## config.mk

```make
export PLATFORM = ihp-sg13g2
export DESIGN_NAME = led_pattern_sched
export DESIGN_NICKNAME = d
export VERILOG_FILES = /design/src/rtl/led_pattern_sched.sv
export SDC_FILE = /design/constraint.sdc
export NUM_CORES = 1
export LEC_CHECK = 0
export BUFFER_PORTS_ARGS = -buffer_cell sg13g2_buf_2
export CAP_MARGIN = 20
export CORE_MARGIN = 25
export CORE_UTILIZATION = 40
export CTS_CLUSTER_DIAMETER = 100
export DETAILED_ROUTE_END_ITERATION = 8
export SKIP_LAST_GASP = 1
export SLEW_MARGIN = 20
export SYNTH_ARGS = -nofsm -noshare
export SYNTH_HDL_FRONTEND = slang
export SYNTH_SLANG_ARGS = --single-unit
```

## constraint.sdc

```tcl
create_clock -name clk -period 4.5 [get_ports clk]
set_clock_uncertainty 0.1 [all_clocks]
set_input_delay 0.9 -clock clk [delete_from_list [all_inputs] [get_ports clk]]
set_output_delay 0.9 -clock clk [all_outputs]
set_load 0.02 [all_outputs]
```

## src/rtl/led_pattern_sched.sv

```systemverilog
// ---------------------------------------------------------------------------
// led_pattern_sched
//
// Priority scheduler for the single status LED of the fall-detection
// wearable. Three level requesters compete for the LED: fall alarm
// (highest), low-battery warning, and the normal heartbeat (lowest). The
// winner's pattern is sequenced into a registered PWM duty value. That
// value drives an active-low LED pin.
//
// Patterns:
//   ALARM   : fast blink, FAST_TICKS ticks at full scale, FAST_TICKS at 0
//   WARN    : slow blink, SLOW_TICKS ticks at full scale, SLOW_TICKS at 0
//   BREATHE : triangle 0..FS..0, one duty step per tick, period 2*FS ticks
//   IDLE    : dark
//
// Parameters:
//   CLK_FREQ   - input clock in Hz, only used to derive the TICK_DIV default
//   PWM_WIDTH  - width of the duty value and of the PWM counter
//   TICK_DIV   - clk cycles per pattern tick
//   FAST_TICKS - alarm on/off phase length in ticks
//   SLOW_TICKS - warning on/off phase length in ticks
//
// Ports:
//   clk        in   system clock
//   rst_n      in   synchronous active-low reset
//   req[2:0]   in   level requests: [2] alarm, [1] warning, [0] heartbeat
//   alarm_ack  in   one-cycle pulse clearing the sticky alarm (latch build)
//   led        out  LED drive, active-low (0 = lit)
//   duty       out  current brightness
//   active_src out  0 none, 1 heartbeat, 2 warning, 3 alarm
//   busy       out  high whenever a pattern is being shown
//
// Build option:
//   LED_ALARM_LATCH_EN - when defined, a rising alarm request sets a sticky
//   latch. The alarm keeps showing after req[2] falls, until alarm_ack.
//   When undefined, the alarm is level-sensitive and alarm_ack is ignored.
// ---------------------------------------------------------------------------
module led_pattern_sched #(
  parameter int CLK_FREQ   = 50_000_000,
  parameter int PWM_WIDTH  = 8,
  parameter int TICK_DIV   = CLK_FREQ / 512,
  parameter int FAST_TICKS = 64,
  parameter int SLOW_TICKS = 256
) (
  input  logic                 clk,
  input  logic                 rst_n,
  input  logic [2:0]           req,
  input  logic                 alarm_ack,
  output logic                 led,
  output logic [PWM_WIDTH-1:0] duty,
  output logic [1:0]           active_src,
  output logic                 busy
);

  // Full-scale duty and the +1 step constant.
  localparam logic [PWM_WIDTH-1:0] FS      = {PWM_WIDTH{1'b1}};
  localparam logic [PWM_WIDTH-1:0] DUTY_ONE = PWM_WIDTH'(1);

  // The tick prescaler is sized from TICK_DIV.
  localparam int             TCW       = (TICK_DIV > 1) ? $clog2(TICK_DIV) : 1;
  localparam logic [TCW-1:0] TICK_LAST = TCW'(TICK_DIV - 1);

  // A single phase counter serves both blink patterns, so size it for the longer one.
  localparam int             MAXPH     = (SLOW_TICKS > FAST_TICKS) ? SLOW_TICKS : FAST_TICKS;
  localparam int             PHW       = (MAXPH > 1) ? $clog2(MAXPH) : 1;
  localparam logic [PHW-1:0] FAST_LAST = PHW'(FAST_TICKS - 1);
  localparam logic [PHW-1:0] SLOW_LAST = PHW'(SLOW_TICKS - 1);

  // Encodings equal the active_src code and the priority order. That
  // allows plain magnitude compares for preemption.
  typedef enum logic [1:0] {
    S_IDLE    = 2'd0,
    S_BREATHE = 2'd1,
    S_WARN    = 2'd2,
    S_ALARM   = 2'd3
  } state_t;

  logic [2:0]           r_req;
  logic [TCW-1:0]       r_tick_cnt;
  logic                 w_tick;
  logic                 w_tick_clr;
  logic [PWM_WIDTH-1:0] r_pcnt;
  logic                 r_led;

  state_t               r_state;
  state_t               w_state_nxt;
  state_t               w_winner;
  logic [PWM_WIDTH-1:0] r_duty;
  logic [PWM_WIDTH-1:0] w_duty_nxt;
  logic [PHW-1:0]       r_phase;
  logic [PHW-1:0]       w_phase_nxt;
  logic [PHW-1:0]       w_phase_last;
  logic                 r_on;
  logic                 w_on_nxt;
  logic                 r_dir_up;
  logic                 w_dir_up_nxt;
  logic                 w_enter;
  logic                 w_alarm_req;

  // Input capture, tick prescaler, PWM counter and LED pin register.
  // The prescaler restarts whenever a pattern is entered. The first phase
  // of a newly entered pattern is therefore always a whole number of ticks
  // long, regardless of where the free-running divider happened to be.
  always_ff @(posedge clk) begin
    if (!rst_n) begin
      r_req      <= '0;
      r_tick_cnt <= '0;
      r_pcnt     <= '0;
      r_led      <= 1'b1;
    end else begin
      r_req <= req;
      if (w_tick_clr || w_tick) begin
        r_tick_cnt <= '0;
      end else begin
        r_tick_cnt <= r_tick_cnt + 1'b1;
      end
      r_pcnt <= r_pcnt + 1'b1;
      r_led  <= ~(r_pcnt < r_duty);
    end
  end

  assign w_tick = (r_tick_cnt == TICK_LAST);

`ifdef LED_ALARM_LATCH_EN
  logic r_req2_d;
  logic r_alarm_latch;
  logic w_alarm_rise;

  // The rising edge counts as an alarm request in the same cycle it is
  // seen. This keeps the alarm at the same two-cycle latency as the other
  // requests. A rise that coincides with an ack keeps the latch set.
  assign w_alarm_rise = r_req[2] & ~r_req2_d;
  assign w_alarm_req  = r_alarm_latch | w_alarm_rise;

  // Sticky alarm latch: set on a rising alarm request, cleared by ack.
  always_ff @(posedge clk) begin
    if (!rst_n) begin
      r_req2_d      <= 1'b0;
      r_alarm_latch <= 1'b0;
    end else begin
      r_req2_d      <= r_req[2];
      r_alarm_latch <= w_alarm_rise | (r_alarm_latch & ~alarm_ack);
    end
  end
`else
  logic w_unused_ack;

  assign w_unused_ack = alarm_ack;
  assign w_alarm_req  = r_req[2];
`endif

  // Highest set request wins. IDLE means nobody is asking.
  always_comb begin
    if (w_alarm_req) begin
      w_winner = S_ALARM;
    end else if (r_req[1]) begin
      w_winner = S_WARN;
    end else if (r_req[0]) begin
      w_winner = S_BREATHE;
    end else begin
      w_winner = S_IDLE;
    end
  end

  // State register, together with the pattern datapath that changes in
  // lock-step with it.
  always_ff @(posedge clk) begin
    if (!rst_n) begin
      r_state  <= S_IDLE;
      r_duty   <= '0;
      r_phase  <= '0;
      r_on     <= 1'b0;
      r_dir_up <= 1'b1;
    end else begin
      r_state  <= w_state_nxt;
      r_duty   <= w_duty_nxt;
      r_phase  <= w_phase_nxt;
      r_on     <= w_on_nxt;
      r_dir_up <= w_dir_up_nxt;
    end
  end

  // Next-state and pattern sequencing.
  // A higher-priority winner preempts immediately. A lower one, or no
  // request, waits for the current pattern's boundary. For a blink, the
  // boundary is the tick that ends the off-phase. For breathing, it is a
  // tick seen while duty is 0. Because preemption is checked first, it
  // wins when it coincides with a boundary. If the winner equals the
  // current state at a boundary, the pattern simply continues without a
  // restart.
  always_comb begin
    w_state_nxt  = r_state;
    w_duty_nxt   = r_duty;
    w_phase_nxt  = r_phase;
    w_on_nxt     = r_on;
    w_dir_up_nxt = r_dir_up;
    w_tick_clr   = 1'b0;
    w_enter      = 1'b0;
    w_phase_last = (r_state == S_ALARM) ? FAST_LAST : SLOW_LAST;

    if (w_winner > r_state) begin
      w_enter = 1'b1;
    end else begin
      case (r_state)
        S_BREATHE: begin
          if (w_tick) begin
            if ((r_duty == '0) && (w_winner != S_BREATHE)) begin
              w_enter = 1'b1;
            end else if (r_dir_up) begin
              // Turn around on reaching full scale, so FS is held for one tick only.
              w_duty_nxt = r_duty + DUTY_ONE;
              if (r_duty == FS - DUTY_ONE) begin
                w_dir_up_nxt = 1'b0;
              end
            end else begin
              w_duty_nxt = r_duty - DUTY_ONE;
              if (r_duty == DUTY_ONE) begin
                w_dir_up_nxt = 1'b1;
              end
            end
          end
        end
        S_WARN, S_ALARM: begin
          if (w_tick) begin
            if (r_phase != w_phase_last) begin
              w_phase_nxt = r_phase + 1'b1;
            end else if (r_on) begin
              w_on_nxt    = 1'b0;
              w_duty_nxt  = '0;
              w_phase_nxt = '0;
            end else if (w_winner != r_state) begin
              w_enter = 1'b1;
            end else begin
              w_on_nxt    = 1'b1;
              w_duty_nxt  = FS;
              w_phase_nxt = '0;
            end
          end
        end
        default: begin
        end
      endcase
    end

    // Common entry rules: blinks start lit, breathing starts dark and rising.
    if (w_enter) begin
      w_state_nxt  = w_winner;
      w_phase_nxt  = '0;
      w_on_nxt     = 1'b1;
      w_dir_up_nxt = 1'b1;
      w_tick_clr   = 1'b1;
      w_duty_nxt   = ((w_winner == S_ALARM) || (w_winner == S_WARN)) ? FS : '0;
    end
  end

  // Outputs decoded from the state. Duty and the LED pin come straight
  // from their registers.
  always_comb begin
    active_src = r_state;
    busy       = (r_state != S_IDLE);
  end

  assign duty = r_duty;
  assign led  = r_led;

endmodule
```

==> metrics, run 1 <==
status=complete, no violations; postcts setup bufs=0; power density cells=around 150 mW/mm^2; leading area contributor after synthesis=dfrbpq_1; CP endpoint kind=output port; fin. max-slew vios=0; reg2reg setup slack=roughly 2.7 ns; sequential cell fraction of total power=65.6%; Crit Path Category=register to output port; placer congestion estimate=about 0.48; vias in the first global route=approximately 2,700; total CTS buffers=9; via count=roughly 2,600; Detail Route Antenna Nets=0; FMAX=just over 500 MHz; Fin Hold WS=0.2268 ns; Clock Sinks=between 40 and 50; Worst-path clk slew=~0.050 ns; Hold Buf Count CTS=0; GRT overflow=0; worst endpoint data arrival time=roughly 0.97 ns; root buffer cell=buf_4; # H-tree levels=3; crit path to=busy; clock latency on the worst-skew pair=0.24 ns; count leader, synth=dfrbpq_1; Worst Reg-to-Reg Cells=9; placed cells=~440; CTS tree=done; average size of a mapped cell=14.99 um^2; CP startpoint kind=register; Setup violations, final=0; period utilization=a little over two fifths; fillers=around 800; Max rail drop VDD=3468 uV; crit path max fanout=7; deepest clock path buffer count=2; share of layout cells above drive strength 1=under 10%; Die ar.=0.02809 mm^2; Layout area overhead=12.59%; Clk network pwr share=19.7%; first-pass GRT wire length=approximately 16,000 um; Worst Setup SP=active_src[0]; max capacitance violation total=0; Worst Tran Pin Value=approximately 0.35 ns; PortBufs=16; Final Hold Vio Count=0; Fin Setup TNS=0 ns; aggregate routed wire length=about 10000 um; diode count=0; Syn. warnings=1; top cells by count, synth=49 x dfrbpq_1, 48 x nor2_1, 28 x a21oi_1, 28 x nand2_1, 22 x o21ai_1; Initial Util=41.65%; relative slew slack=between 80% and 90%; Mapped Area=between 0.005 and 0.006 mm^2; post-synth top area share=~43%; Int Pwr=743.1 uW; final core occ=46.90%; Finished Layout Cells=454; CORE AREA=~0.013 mm^2; Sw Share=between 20 and 25%; initial antenna violation count=0; Resized cells post-CTS=0; Req. time, crit path=between 3 and 4 ns; unrepaired setup endpoints after global routing=false; Combinational Power Share=around 15%; max-fanout violation count=0; DRC viols=0; Die Ht=roughly 170 um; Psw=around 210 uW; # IOs=18; num rows=30; FF-to-FF Start=active_src[1]; DR iter-0 viols=138; drt wl/cell=roughly 22 um; gr usage total=4.889%; Vias/cell=between 5 and 6; Lkg Pwr=roughly 0.46 uW; largest net degree at the start of global routing=9; post-synth cell types=32; Hold/Removal Path Class=register to register; fin crit period=approximately 2.0 ns; RR Endpoint=r_phase[2]; Top FF cell, synth=dfrbpq_1; post-DP HPWL=between 7000 and 8000 um; Area contributors post-synth=dfrbpq_1 43%, nor2_1 6.3%, xnor2_1 5.0%, a21oi_1 4.6%, nand2_1 3.7%; nets=around 460; Die Wd=approximately 170 um; Seq/Total Area, Yosys=43.39%; FF+latch count, synth=49; drt pass-1 iters=4; tapcell count=0; cells after synthesis=roughly 370
critical path, cell delays in order, from the launching register on:
cell,delay (ns)
dfrbpq_1,0.24
buf_1,0.15
nor2_1,0.17
inv_1,0.07
buf_2,0.10
cells by family (layout without fill, tap and decap cells):
family / count (synthesis) / after routing / synth area share (%)
XOR/XNOR: 29 / 29 / 7.609
AO/OA/AOI/OAI: 72 / 72 / 13.41
other: 1 / 49 / 0.1312
flip-flops: 49 / 49 / 43.39
multiplexers: 5 / 5 / 1.640
buffers and inverters: 31 / 68 / 3.542
AND/OR/NAND/NOR: 182 / 182 / 30.27
layout by cell type (no fill, tap or decap):
master     n
dfrbpq_1  49
tiehi     49
nor2_1    48
a21oi_1   28
nand2_1   28
inv_1     24
o21ai_1   22
xnor2_1   19
buf_1     19
nand3_1   17
buf_2     16
nand2b_1  12
and2_1    11
nor3_1    10
xor2_1    10
nor4_1     9
nand4_1    9
or3_1      9
a21o_1     9
buf_4      9
a221oi_1   8
and3_1     6
nor2b_1    6
and4_1     5
mux2_1     5
nand3b_1   4
a22oi_1    4
or2_1      3
or4_1      2
nor2b_2    1
nor4_2     1
a21oi_2    1
or3_2      1
power by group through the flow:
| stage | clock [uW] | sequential, uW | combinational [uW] |
|---|---|---|---|
| 6_report | 188 | 627 | 141 |
| 5_1_grt | 213 | 629 | 159 |
| 4_1_cts | 194 | 626 | 141 |
| 3_5_place_dp | 0 | 636 | 141 |
| 3_3_place_gp | 0 | 635 | 139 |
| 2_1_floorplan | 0 | 639 | 92.9 |
through the flow:
stage               worst slack (ns)  cell area (um^2)  power (uW)
global placement               2.653              6060       774.2
CTS                            2.499              6229       962.2
global route                   2.406              6229        1001
detailed placement             2.642              6060       776.2
floorplan                      2.912              5880       731.7
finish                         2.533              6229       955.4
sequential cells by signal (all words and copies together) (netlist names):
signal,cells
r_pcnt,8
r_on,1
r_phase,8
led,1
active_src,2
r_dir_up,1
duty,8
r_tick_cnt,17
r_req,3
per-layer routing:
metal / share of wire [%] / GRT usage, % / vias up / wire [um]
Metal1: - / - / 1447 / -
Metal5: 0 / 0 / - / 0
Metal2: 54 / 12.47 / 1147 / 5264
Metal4: 2.4 / 0 / 0 / 232
Metal3: 44 / 7.624 / 54 / 4283
area by class of cell:
cell class	instances	area [um^2]	share of cell area, %
tie cells	49	355.6	5.709
clock inverters	7	38.10	0.6117
inverters	17	92.53	1.486
clock buffers	9	130.6	2.097
multi-input cells	288	2928	47.01
flip-flops and latches	49	2400	38.54
repair buffers	35	283.0	4.544
how the worst min path moves through the flow:
stage	start	end	slack, ns	depth (start not counted)
after floorplan	r_pcnt[0]	r_pcnt[0]	0.18	1
after global placement	r_phase[5]	r_phase[5]	0.21	2
after detailed placement	r_pcnt[0]	r_pcnt[0]	0.21	1
after CTS	r_pcnt[0]	r_pcnt[0]	0.23	1
after global routing	r_pcnt[0]	r_pcnt[0]	0.25	1
final	r_pcnt[0]	r_pcnt[0]	0.23	1
Note: power is estimated with default switching activity, not from simulation.
==> run 2: changes to the inputs <==
Settings changed: ABC_AREA set to 1.
Clock period 4.5 ns to 1.8 ns, I/O delays scaled along.
==> metrics, run 2 <==
status=complete, no violations; post-synth top area share=44.85% (+1.5 points); Req. time, crit path=1.80 ns (-1.70 ns); leading area contributor after synthesis=dfrbpq_1; Detail Route Antenna Nets=0 (unchanged); Crit path largest cell delay=0.29 ns (+0.05 ns); cells after synthesis=391 (+6.0%); Biggest register=r_tick_cnt; diode count=0 (unchanged); period utilization=roughly 90%; Hold Buf Count CTS=0 (unchanged); Layout area overhead=12.58% (about the same); FMAX=a little over 600 MHz; Worst Tran Pin Value=0.2631 ns (-0.08987 ns); Clock Sinks=49 (unchanged); Fin Setup TNS=0 ns (unchanged); Setup violations, final=0 (unchanged); postcts setup bufs=0 (unchanged); total CTS buffers=9 (unchanged); FF+latch count, synth=49 (unchanged); Die Wd=165.7 um (-1.1%); Die Ht=165.7 um (-1.1%); first-pass GRT wire length=15,110 um (-7.5%); aggregate routed wire length=8859 um (-9.4%); fin. max-slew vios=0 (unchanged); CP endpoint kind=register; Syn. warnings=1 (unchanged); CORE AREA=0.01306 mm^2 (-1.6%); Vias/cell=5.302 (-9.1%); relative slew slack=89.51% (+3.6 points); nets=481 (+5.7%); CTS tree=done; worst path bufs/invs=2 (-1); initial antenna violation count=0 (unchanged); PortBufs=16 (unchanged); num rows=30 (unchanged); worst endpoint data arrival time=1.63 ns (+0.66 ns); DRC viols=0 (unchanged); average size of a mapped cell=13.69 um^2 (-8.7%); max reg flops=17 (unchanged); Max rail drop VDD=7523 uV (+120%); tapcell count=0 (unchanged); crit path cell chain=nor2_2 > nand3_1 > nor2_2 > inv_1 > nor2_2 > nor2_1 > nor2_2 > nand2_2 > nand2_2 > nor2_2 > nand2b_2 > buf_1 > nor3_1; gr usage total=4.598% (-0.29 points); # H-tree levels=3 (unchanged); post-synth cell types=31 (-3.1%); Seq/Total Area, Yosys=44.85% (+1.5 points); share of layout cells above drive strength 1=13.96% (+7.6 points); largest net degree at the start of global routing=9 (unchanged); post-DP HPWL=6769 um (-9.8%); Area contributors post-synth=dfrbpq_1 45%, nand2_1 8.7%, nor2_1 7.3%, inv_1 5.2%, nor3_1 4.9%; crit path max fanout=7 (unchanged); drt wl/cell=18.46 um (-14%); Initial Util=40.97% (-0.68 points); # IOs=18 (unchanged); placer congestion estimate=0.4795 (+0.50%); most numerous cell on the critical path=nor2_2; CP delay by family, top=simple AND/OR/NAND/NOR gates; Die ar.=0.02745 mm^2 (-2.3%); drt pass-1 iters=4 (unchanged); Final Hold Vio Count=0 (unchanged); Worst-path clk slew=0.05 ns (about the same); Resized cells post-CTS=0 (unchanged); Crit Path Category=register to register; max capacitance violation total=0 (unchanged); via count=2,545 (-3.9%); GRT overflow=0 (unchanged); Top FF cell, synth=dfrbpq_1; fin crit period=between 1.5 and 2 ns; deepest clock path buffer count=2 (unchanged); most frequent cells in the layout=64 x nand2_1, 58 x inv_1, 54 x nor2_1; CP startpoint kind=register; vias in the first global route=2,553 (-5.0%); power density cells=387.2 mW/mm^2 (+150%); DR iter-0 viols=157 (+14%); Lkg Pwr=0.4508 uW (-1.2%); top cells by count, synth=64 x nand2_1, 54 x nor2_1, 51 x inv_1; unrepaired setup endpoints after global routing=false; Hold/Removal Path Class=input port to register; Mapped Area=0.005352 mm^2 (-3.2%); CP max-delay cell=dfrbpq_1; root buffer cell=buf_4; final core occ=46.13% (-0.77 points); clock latency on the worst-skew pair=0.24 ns (about the same); max-fanout violation count=0 (unchanged); count leader, synth=nand2_1; commonest non-fill, non-tap cell in the layout=nand2_1
run 2: cell types whose count changed in the layout (fill, tap and decap cells not counted), moves of 11 or more:
cell     previous run  this run
inv_1              24        58
and2_1             11         0
nor2_2              0        13
xnor2_1            19         5
nor3_1             10        29
nand2_1            28        64
run 2: final timing paths:
| path | startpoint | to | slack, ns | depth (start not counted) |
|---|---|---|---|---|
| min | req[0] | r_req[0] | 0.17 | 3 |
| max | duty[1] | r_tick_cnt[4] | 0.17 | 13 |
| max reg2reg | duty[1] | r_tick_cnt[4] | 0.17 | 13 |
| min reg2reg | r_tick_cnt[0] | r_tick_cnt[0] | 0.18 | 1 |
run 2: stage by stage:
| step | setup WS [ns] | hold slack, ns | power (uW) | std cells | area [um^2] |
|---|---|---|---|---|---|
| 2_1_floorplan | 0.3451 | 0.1549 | 1811 | 439 | 5701 |
| 3_3_place_gp | 0.2112 | 0.1740 | 1897 | 464 | 5857 |
| 3_5_place_dp | 0.1750 | 0.1711 | 1901 | 464 | 5857 |
| 4_1_cts | 0.1465 | 0.1578 | 2363 | 480 | 6026 |
| 5_1_grt | 0.001805 | 0.1415 | 2457 | 480 | 6026 |
| 6_report | 0.1740 | 0.1698 | 2333 | 480 | 6026 |
run 2: final cells by class:
type	instances	area (um^2)
tie cells	49	355.6
multi-input cells	281	2537
clock buffers	9	130.6
repair buffers	32	268.5
flip-flops and latches	49	2400
inverters	53	295.7
fillers	838	7038
clock inverters	7	38.10
run 2: kinds of logic (layout without fill, tap and decap cells):
logic type	Yosys count	in the layout	share of synthesized area (%)
and+or+nand+nor	235	235	38.65
buffers and inverters	60	101	7.627
DFF	49	49	44.85
AOI/OAI and AO/OA	40	40	7.116
xor gates and xnor gates	6	6	1.627
other	1	49	0.1356
run 2: per-layer routing:
layer	track usage (%)	vias to the layer above	wire length [um]
Metal3	7.053	37	3872
Metal5	0	-	0
Metal1	-	1423	-
Metal4	0	0	257
Metal2	11.88	1085	4728
run 2: tightest hold or removal path, stage by stage:
cell,delay [ns]
buf_2,0.06
nand2_1,0.03
inv_1,0.02
run 2: report_power, final:
group	switching (uW)	total [uW]	internal, uW
registers	26.6	1550	1520
clock network	256	453	196
logic	215	331	116
total	498	2330	1830
